[src/rtl/pupil_pkg.sv]
// Shared constants, slot layout helpers and line-capture state encoding for the
// camera line packer and the pupil detector that consumes its line bus.
package pupil_pkg;

    localparam int MAX_RESOLUTION = 112;
    localparam int PIX_W          = 8;
    localparam int SLOT_W         = PIX_W + 1;
    localparam int BUS_W          = MAX_RESOLUTION * SLOT_W + 1;
    localparam int SLOT_IDX_W     = $clog2(MAX_RESOLUTION);
    localparam int CNT_W          = 8;
    localparam int LINE_READY_BIT = 0;

    localparam logic [CNT_W-1:0] MAX_RES_CNT = CNT_W'(MAX_RESOLUTION);

    typedef enum logic [1:0] {
        ST_IDLE,
        ST_FRAME,
        ST_CAPTURE,
        ST_PUBLISH
    } line_state_t;

    // Lowest bus bit of pixel slot k; bit 0 of the bus is the line-ready flag.
    function automatic int slot_lsb(input int k);
        return SLOT_W * k + 1;
    endfunction

endpackage

[src/rtl/cam_sync_edge.sv]
// Registers the camera frame/line strobes once and derives single-cycle
// rise/fall pulses from the registered copies.
module cam_sync_edge (
    input  logic clock,
    input  logic reset_n,
    input  logic frame_valid,
    input  logic line_valid,
    output logic line_level,
    output logic frame_rise,
    output logic frame_fall,
    output logic line_rise,
    output logic line_fall
);

    logic fv_q, fv_d;
    logic lv_q, lv_d;

    always_ff @(posedge clock or negedge reset_n) begin
        if (!reset_n) begin
            fv_q <= 1'b0;
            fv_d <= 1'b0;
            lv_q <= 1'b0;
            lv_d <= 1'b0;
        end else begin
            fv_q <= frame_valid;
            fv_d <= fv_q;
            lv_q <= line_valid;
            lv_d <= lv_q;
        end
    end

    assign line_level = lv_q;
    assign frame_rise = fv_q & ~fv_d;
    assign frame_fall = ~fv_q & fv_d;
    assign line_rise  = lv_q & ~lv_d;
    assign line_fall  = ~lv_q & lv_d;

endmodule

[src/rtl/cam_line_packer.sv]
// Packs one camera line into a working buffer and publishes it atomically on
// img_buf_newline. Define HBIN2_EN for 2:1 horizontal binning of pixel pairs.
module cam_line_packer
    import pupil_pkg::*;
(
    input  logic             clock,
    input  logic             reset_n,
    input  logic             frame_valid,
    input  logic             line_valid,
    input  logic             pix_valid,
    input  logic [PIX_W-1:0] pix_data,
    output logic [BUS_W-1:0] img_buf_newline,
    output logic             frame_capture_start,
    output logic             line_done,
    output logic [CNT_W-1:0] line_count,
    output logic [CNT_W-1:0] line_width,
    output logic             overrun
);

    logic lv_lvl, fv_rise, fv_fall, lv_rise, lv_fall;

    cam_sync_edge u_sync (
        .clock       (clock),
        .reset_n     (reset_n),
        .frame_valid (frame_valid),
        .line_valid  (line_valid),
        .line_level  (lv_lvl),
        .frame_rise  (fv_rise),
        .frame_fall  (fv_fall),
        .line_rise   (lv_rise),
        .line_fall   (lv_fall)
    );

    logic             pv_q;
    logic [PIX_W-1:0] pd_q;

    always_ff @(posedge clock or negedge reset_n) begin
        if (!reset_n) begin
            pv_q <= 1'b0;
            pd_q <= '0;
        end else begin
            pv_q <= pix_valid;
            pd_q <= pix_data;
        end
    end

    line_state_t state, state_nxt;

    logic [PIX_W-1:0]      wbuf [MAX_RESOLUTION];
    logic [PIX_W-1:0]      last_pix;
    logic [CNT_W-1:0]      wr_idx;
    logic [CNT_W-1:0]      line_len;
    logic [CNT_W-1:0]      idx_cur;
    logic [SLOT_IDX_W-1:0] wr_ptr;

    logic frame_go, publish_go, line_start, capturing, pix_take, take_ovf;

`ifdef HBIN2_EN
    logic [PIX_W-1:0] half_pix;
    logic             have_half;
    logic             half_cur;
    logic [PIX_W:0]   pair_sum;
    logic [PIX_W-1:0] pair_avg;

    assign pair_sum = {1'b0, half_pix} + {1'b0, pd_q};
    assign pair_avg = PIX_W'(pair_sum >> 1);
    assign half_cur = line_start ? 1'b0 : have_half;
    // A pending odd pixel already sits in slot wr_idx, so it counts as a slot.
    assign line_len = wr_idx + CNT_W'(have_half);
`else
    assign line_len = wr_idx;
`endif

    always_ff @(posedge clock or negedge reset_n) begin
        if (!reset_n) begin
            state <= ST_IDLE;
        end else begin
            state <= state_nxt;
        end
    end

    always_comb begin
        state_nxt = state;
        case (state)
            ST_IDLE: begin
                if (fv_rise) state_nxt = ST_FRAME;
            end
            ST_FRAME: begin
                if (fv_fall)      state_nxt = ST_IDLE;
                else if (lv_rise) state_nxt = ST_CAPTURE;
            end
            ST_CAPTURE: begin
                if (fv_fall)      state_nxt = ST_IDLE;
                else if (lv_fall) state_nxt = (line_len != '0) ? ST_PUBLISH : ST_FRAME;
            end
            ST_PUBLISH: begin
                if (fv_fall)      state_nxt = ST_IDLE;
                else if (lv_rise) state_nxt = ST_CAPTURE;
                else              state_nxt = ST_FRAME;
            end
            default: state_nxt = ST_IDLE;
        endcase
    end

    // A line that starts while leaving FRAME/PUBLISH captures its first pixel
    // in that same cycle, so back-to-back lines lose nothing.
    always_comb begin
        frame_go   = (state == ST_IDLE) && fv_rise;
        publish_go = (state == ST_CAPTURE) && !fv_fall && lv_fall && (line_len != '0);
        line_start = ((state == ST_FRAME) || (state == ST_PUBLISH)) && !fv_fall && lv_rise;
        capturing  = (state == ST_CAPTURE) || line_start;
        pix_take   = capturing && lv_lvl && pv_q;
        idx_cur    = line_start ? '0 : wr_idx;
        take_ovf   = pix_take && (idx_cur == MAX_RES_CNT);
        wr_ptr     = idx_cur[SLOT_IDX_W-1:0];
    end

    always_ff @(posedge clock or negedge reset_n) begin
        if (!reset_n) begin
            wr_idx   <= '0;
            last_pix <= '0;
            for (int unsigned k = 0; k < MAX_RESOLUTION; k++) wbuf[k] <= '0;
`ifdef HBIN2_EN
            half_pix  <= '0;
            have_half <= 1'b0;
`endif
        end else if (pix_take && !take_ovf) begin
`ifdef HBIN2_EN
            if (half_cur) begin
                wbuf[wr_ptr] <= pair_avg;
                last_pix     <= pair_avg;
                wr_idx       <= idx_cur + CNT_W'(1);
                have_half    <= 1'b0;
            end else begin
                wbuf[wr_ptr] <= pd_q;
                last_pix     <= pd_q;
                half_pix     <= pd_q;
                have_half    <= 1'b1;
                wr_idx       <= idx_cur;
            end
`else
            wbuf[wr_ptr] <= pd_q;
            last_pix     <= pd_q;
            wr_idx       <= idx_cur + CNT_W'(1);
`endif
        end else if (!capturing || line_start) begin
            wr_idx <= '0;
`ifdef HBIN2_EN
            have_half <= 1'b0;
`endif
        end
    end

    logic [PIX_W-1:0] out_slot [MAX_RESOLUTION];
    logic             line_ready;

    always_ff @(posedge clock or negedge reset_n) begin
        if (!reset_n) begin
            frame_capture_start <= 1'b0;
            line_done           <= 1'b0;
            line_ready          <= 1'b0;
            line_count          <= '0;
            line_width          <= '0;
            overrun             <= 1'b0;
            for (int unsigned k = 0; k < MAX_RESOLUTION; k++) out_slot[k] <= '0;
        end else begin
            frame_capture_start <= frame_go;
            line_done           <= publish_go;
            if (frame_go) begin
                line_ready <= 1'b0;
                line_count <= '0;
                overrun    <= 1'b0;
            end else begin
                if (take_ovf) overrun <= 1'b1;
                if (publish_go) begin
                    // Unfilled tail slots repeat the last pixel to avoid a false edge.
                    for (int unsigned k = 0; k < MAX_RESOLUTION; k++)
                        out_slot[k] <= (CNT_W'(k) < line_len) ? wbuf[k] : last_pix;
                    line_ready <= 1'b1;
                    line_width <= line_len;
                    if (line_count != '1) line_count <= line_count + CNT_W'(1);
                end
            end
        end
    end

    assign img_buf_newline[LINE_READY_BIT] = line_ready;

    for (genvar g = 0; g < MAX_RESOLUTION; g++) begin : g_slot
        assign img_buf_newline[slot_lsb(g) +: SLOT_W] = {{(SLOT_W-PIX_W){1'b0}}, out_slot[g]};
    end

endmodule

[config.mk]
export PLATFORM = asap7
export DESIGN_NAME = cam_line_packer
export DESIGN_NICKNAME = d
export VERILOG_FILES = /design/src/rtl/pupil_pkg.sv /design/src/rtl/cam_sync_edge.sv /design/src/rtl/cam_line_packer.sv
export SDC_FILE = /design/constraint.sdc
export NUM_CORES = 2
export LEC_CHECK = 0
export BUFFER_PORTS_ARGS = -buffer_cell BUFx2_ASAP7_75t_R
export CORE_ASPECT_RATIO = 0.8
export CORE_MARGIN = 0.5
export CORE_UTILIZATION = 65
export CORNER = TC
export DETAILED_ROUTE_END_ITERATION = 12
export GPL_ROUTABILITY_DRIVEN = 0
export PLACE_DENSITY_LB_ADDON = 0.12
export SYNTH_ARGS = -nofsm -noshare
export SYNTH_HDL_FRONTEND = slang
export SYNTH_SLANG_ARGS = --single-unit
[constraint.sdc]
# times in ps, capacitances in fF
create_clock -name clock -period 670 [get_ports clock]
set_clock_uncertainty 5 [all_clocks]
set_input_delay 0 -clock clock [delete_from_list [all_inputs] [get_ports clock]]
set_output_delay 0 -clock clock [all_outputs]
set_load 3 [all_outputs]
; Yosys cells after proc, flatten, opt, wreduce, memory -nomap -nowiden
; Cells that the tools add are included.
[classes]
add_sub_neg = 2
order_cmp = 114
eq_ne = 8
mux = 134
n_bitwise = 10
n_reduce_logical = 26
[op_table]
columns = op, n
row1 = 8-bit two-way mux, 119
row2 = 896-bit bitwise mux, 1
row3 = 7-bit by 8-bit less-than comparator with 1-bit output (first input constant), 48
row4 = 6-bit by 8-bit less-than comparator with 1-bit output (first input constant), 32
row5 = 5-bit by 8-bit less-than comparator with 1-bit output (first input constant), 16
row6 = 4-bit by 8-bit less-than comparator with 1-bit output (first input constant), 8
row7 = 8-bit demux with 7-bit select, 1
row8 = 3-bit by 8-bit less-than comparator with 1-bit output (first input constant), 4
row9 = 8-bit by 1-bit adder with 8-bit output (second input constant), 2
row10 = 1-bit by 8-bit less-than comparator with 1-bit output (first input constant), 2
row11 = 2-bit by 8-bit less-than comparator with 1-bit output (first input constant), 2
row12 = 2-bit two-way mux, 8
row13 = 1-bit logical AND, 11
row14 = 8-bit by 7-bit equality test with 1-bit output (second input constant), 1
row15 = 8-bit greater-or-equal comparator (second input constant), 1
row16 = 8-bit by 1-bit less-than comparator with 1-bit output (second input constant), 1
row17 = 8-bit != test (second input constant), 1
row18 = 7-bit inverter with 8-bit output, 1
row19 = 2-bit one-hot mux with 4 select lines, 1
row20 = 2-bit nonzero test, 4
row21 = 8-bit nonzero test, 1
row22 = 3-bit != test (second input constant), 2
row23 = 1-bit inverter, 5
row24 = 1-bit AND, 4
row25 = other kinds (9), 18
[totals]
regBits = 1843
in_bits = 13
word_cells = 533

; Longest topological paths before layout
[logic_depth]
depth_word = 12
depth_mapped = 11
mapped_depth_nobuf = 6

; Modules after synthesis
; Synthesis repeated with hierarchy kept, for this count alone.
[unflattened]
hier_cells = 8921
area_unflattened_um2 = 1347.702
[modules_own_cells]
columns = mod, n_inst, cells_per_inst, area_per_inst_um2, seq_area_each_um2
row1 = cam_line_packer, 1, 8910, 1345.501, 697.128
row2 = cam_sync_edge, 1, 11, 2.202, 1.516

; Worst setup path before layout
; OpenSTA, ideal clock, no wires.
[synth_timing]
kind = register to register
from = register wr_idx[0], in the netlist line_len[0]
to = register wbuf[768] in the netlist's numbering
setup_time_ps = 28.4
arrival_ps = 313.0
required_time_ps = 636.6
slack_ps = 323.6
path_stages_with_launch = 9
n_path_buf = 4
cell_sequence = DFFASRHQNx1 BUFx3 BUFx3 NOR3x1 AND4x1 BUFx2 BUFx3 NAND2x1 AOI21x1
[synth_between]
elab_chain_len = 7
[synth_rtl]
columns = element, line
row1 = start: declaration, cam_line_packer.sv:51  ; logic [CNT_W-1:0] wr_idx;
row2 = start signal: assignment, cam_line_packer.sv:144  ; wr_idx <= idx_cur + CNT_W'(1);
row3 = 8-bit two-way mux *, cam_line_packer.sv:113  ; idx_cur = line_start ? '0 : wr_idx;
row4 = 7-bit inverter with 8-bit output (implied by the code), cam_line_packer.sv:142  ; wbuf[wr_ptr] <= pd_q;
row5 = 8-bit greater-or-equal comparator (implied by the code) or 8-bit by 1-bit less-than comparator with 1-bit output (tied branches), cam_line_packer.sv:142
row6 = 1-bit logical AND (implied by the code), cam_line_packer.sv:142
row7 = 8-bit two-way mux (implied by the code), cam_line_packer.sv:142
row8 = 8-bit demux with 7-bit select, cam_line_packer.sv:142
row9 = 896-bit bitwise mux, cam_line_packer.sv:142
row10 = end signal: indexed assignment, cam_line_packer.sv:142
row11 = end: declaration, cam_line_packer.sv:49  ; logic [PIX_W-1:0] wbuf [MAX_RESOLUTION];
; Mark *: on every way between the ends. The rest lies on a longest branch, timed or not.
; A chain may end at the register's enable or synchronous reset.

; Final worst setup path
[layout_timing]
from = register wr_idx[0], in the netlist line_len[0]
to = register out_slot, in the netlist img_buf_newline[759]
[layout_between]
elab_chain_len = 3
[layout_rtl]
columns = element, line
row1 = "parallel branches: the longest is 3 deep, another holds 7-bit by 8-bit less-than comparator with 1-bit output", --
row2 = end signal: indexed assignment, cam_line_packer.sv:178  ; out_slot[k] <= (CNT_W'(k) < line_len) ? wbuf[k] : last_pix;
row3 = end: declaration, cam_line_packer.sv:154  ; logic [PIX_W-1:0] out_slot [MAX_RESOLUTION];
; Parallel ways; which one is timed is not known.

==> results_dict.tcl <==
set metrics [dict create \
    power_density_nw_per_um2 5920 \
    dr_wl_m4_mm 9.70 \
    yosysMostFrequentCell "DFFASRHQNx1" \
    drc_errors 0 \
    worstMarginPinSlew_ps 395 \
    dp_hpwl_mm 26.1 \
    numPortBuffers 928 \
    grt_pass1_vias 84900 \
    start_util_pct 65.2 \
    ys_warn_count 1 \
    synthFlopType "DFFASRHQNx1" \
    die_h_um 41.6 \
    drt_first_pass_iters 6 \
    r2r_cells 9 \
    antenna_cells 0 \
    clk_latency_ps 110 \
    worst_hold_path.num_cells 8 \
    numCtsBuffers 93 \
    clockRootBuffer "BUFx16f" \
    pre_cts_ws_ps 101 \
    ant_nets 0 \
    hp-class "in -> reg" \
    cts_hold_buf 93 \
    grt_start_max_net_pins 173 \
    synth_compound_area_share_pct 24.9 \
    critPathKind "reg -> reg" \
    avgSynthCellArea_um2 0.151 \
    rsz0062_at_grt "false" \
    critPathMaxFanout 90 \
    worstPathRequired_ps 744 \
    outcome "finished, violations left" \
    synth.top_cell.area_share_pct 52.2 \
    wl_m3_mm 18.5 \
    htreeDepth 3 \
    routedWlPerCell_um 3.45 \
    hold_slack_ps 21.1 \
    syn_inst 8872 \
    gr-total-overflow 0 \
    synth_area_leaders "DFFASRHQNx1, AOI21x1, NAND2x1" \
    clock-sinks 1843 \
    io_pins 1041 \
    row_count 150 \
    synth.distinct_cells 40 \
    synth.largest_area_cell "DFFASRHQNx1" \
    die-area_um2 2150 \
    tritoncts "done" \
    ys_seq_elements 1843 \
    finalSetupViolCount 67 \
    clock_path_buffers 3 \
    synth_comb_area_leader "compound AO/OA/AOI/OAI gates" \
    period_needed_ps 684 \
    drive_gt1_share_pct 23.8 \
    leakagePower_nw 1130 \
    synth_xor_area_share_pct 0 \
    fin_crit_sh_pct 102 \
    viasPerCell 8.77 \
    design_area_um2 1510 \
    violations "slew limit, setup timing" \
    track_usage_pct 21.8 \
    placed_area_um2 1450 \
    cp-start-kind "flop" \
    wirelength_mm 40.3 \
    fmax_mhz 1460 \
    synth_commonest_cells "DFFASRHQNx1, INVx1, NAND2x1" \
    async_reset_ff_share_pct 100 \
    first_iter_violations 3930 \
    synth_area_um2 1340 \
    maxSlewHeadroom_pct -23.5 \
    area_growth_pct 12.8 \
    fill_cells 10100 \
    num_vias 102000 \
    cts_setup_buffers 0 \
    maxCapViolations 0 \
    cp.arrival_ps 758 \
    seq_area_um2 699 \
    clk_pin_slew_worst_paths_ps 18 \
    synth_seq_area_share_pct 52.2 \
    end_kind "flop" \
    synthSimpleGateAreaFrac_pct 13.7 \
    worst_slack_ps -13.8 \
    finalHoldViolCount 0 \
    die_width_um 51.7 \
    grt_pass1_wl_mm 56.2 \
    finalMaxSlewViolations 116 \
    wl_m2_mm 10.5 \
    synthAdderAreaFrac_pct 0 \
    core_um2 2050 \
    ir_drop_uv 4100 \
    multi_input_area_um2 516 \
    nets 11200 \
]
-- path summary, 6_finish.rpt --
path,to,start,slack (ps)
worst max register to register,img_buf_newline[759],line_len[0],-14
worst max-delay path,img_buf_newline[759],line_len[0],-14
worst min register to register,img_buf_newline[683],img_buf_newline[683],51
min in group asynchronous,wbuf[614],reset_n,25
max in group asynchronous,img_buf_newline[94],reset_n,415
worst min-delay path,pd_q[2],pix_data[2],21
-- routing by layer --
metal	global-route usage [%]	vias to the layer above	part of all wire (%)
M1	-	32300	-
M2	50.8	55500	26
M5	4.80	47	3.7
M3	40.9	13300	46
M6	0.00871	6	0.10
M4	12.5	1373	24
M7	0.0517	-	0.055
-- registers in the layout, summed over array words and instances (netlist names), 2 cells and up --
register	cells
line_len	8
wbuf	896
line_width	8
img_buf_newline	896
state	2
last_pix	8
line_count	8
pd_q	8
-- stage by stage --
stage	total power [W]	instances	utilization (%)	TNS [ps]
4_1_cts	0.00884	11700	73.4	0
2_1_floorplan	0.00503	10800	-	0
3_3_place_gp	0.00605	11400	70.5	0
6_report	0.00892	11700	73.5	-376
5_1_grt	0.00909	11700	73.5	0
3_5_place_dp	0.00607	11400	70.5	0
-- report_power, final --
| group | leakage [nW] | internal [W] | switching, W | total [W] |
|---|---|---|---|---|
| clock network | 81.6 | 0.00163 | 0.00119 | 0.00282 |
| logic | 778 | 0.00111 | 0.00184 | 0.00296 |
| registers | 270 | 0.00282 | 0.000328 | 0.00315 |
| total | 1130 | 0.00556 | 0.00336 | 0.00892 |
-- area by class of cell --
cell class | instances | area share [%]
flip-flops and latches | 1843 | 46.3
multi-input cells | 4962 | 34.2
tie cells | 1955 | 5.67
repair buffers | 1163 | 6.15
inverters | 1140 | 3.33
well taps | 452 | 0.874
clock buffers | 140 | 3.20
clock inverters | 35 | 0.273
-- cells by family (layout without fill, tap and decap cells) --
group                  count (synthesis)  after routing
AOI/OAI and AO/OA                   2909           2909
buffers and inverters               2065           2478
and+or+nand+nor                     2053           2053
DFF                                 1843           1843
other                                  2           1955
-- worst max-delay path: stages (launching register included) --
cell         delay (ps)
DFFASRHQNx1          57
BUFx3                49
AND4x2               77
NAND2x2              35
NAND3x2              74
INVx8                57
BUFx24               61
BUFx6f               55
AND2x4               43
AOI221x1             29
-- layout by cell type (no fill, tap or decap), types with 4 or more instances in the layout --
cell	netlist	routed
OR2x2	13	13
NAND2x1	787	787
INVx1	1138	1121
BUFx24	0	94
TIEHIx1	1	1843
DFFASRHQNx1	1843	1843
TIELOx1	1	112
OR3x1	127	127
OR4x1	37	37
NOR2x1	27	27
AND4x1	17	17
AND2x4	8	8
BUFx3	82	83
INVx6	0	5
INVx4	0	11
BUFx8	0	17
INVx3	0	13
AO21x2	5	5
BUFx16f	0	9
BUFx2	772	1030
AND5x1	5	5
AO21x1	730	730
AOI21x1	664	664
OR5x1	25	25
AO221x1	44	44
BUFx10	0	27
OAI21x1	97	97
AOI221x1	200	200
OA211x2	410	410
AOI211x1	88	88
INVx2	2	13
AND2x2	209	209
OA21x2	665	665
NAND3x1	4	4
INVx5	0	6
BUFx6f	37	43
AND3x1	786	786
(Power assumes the default switching activity.)
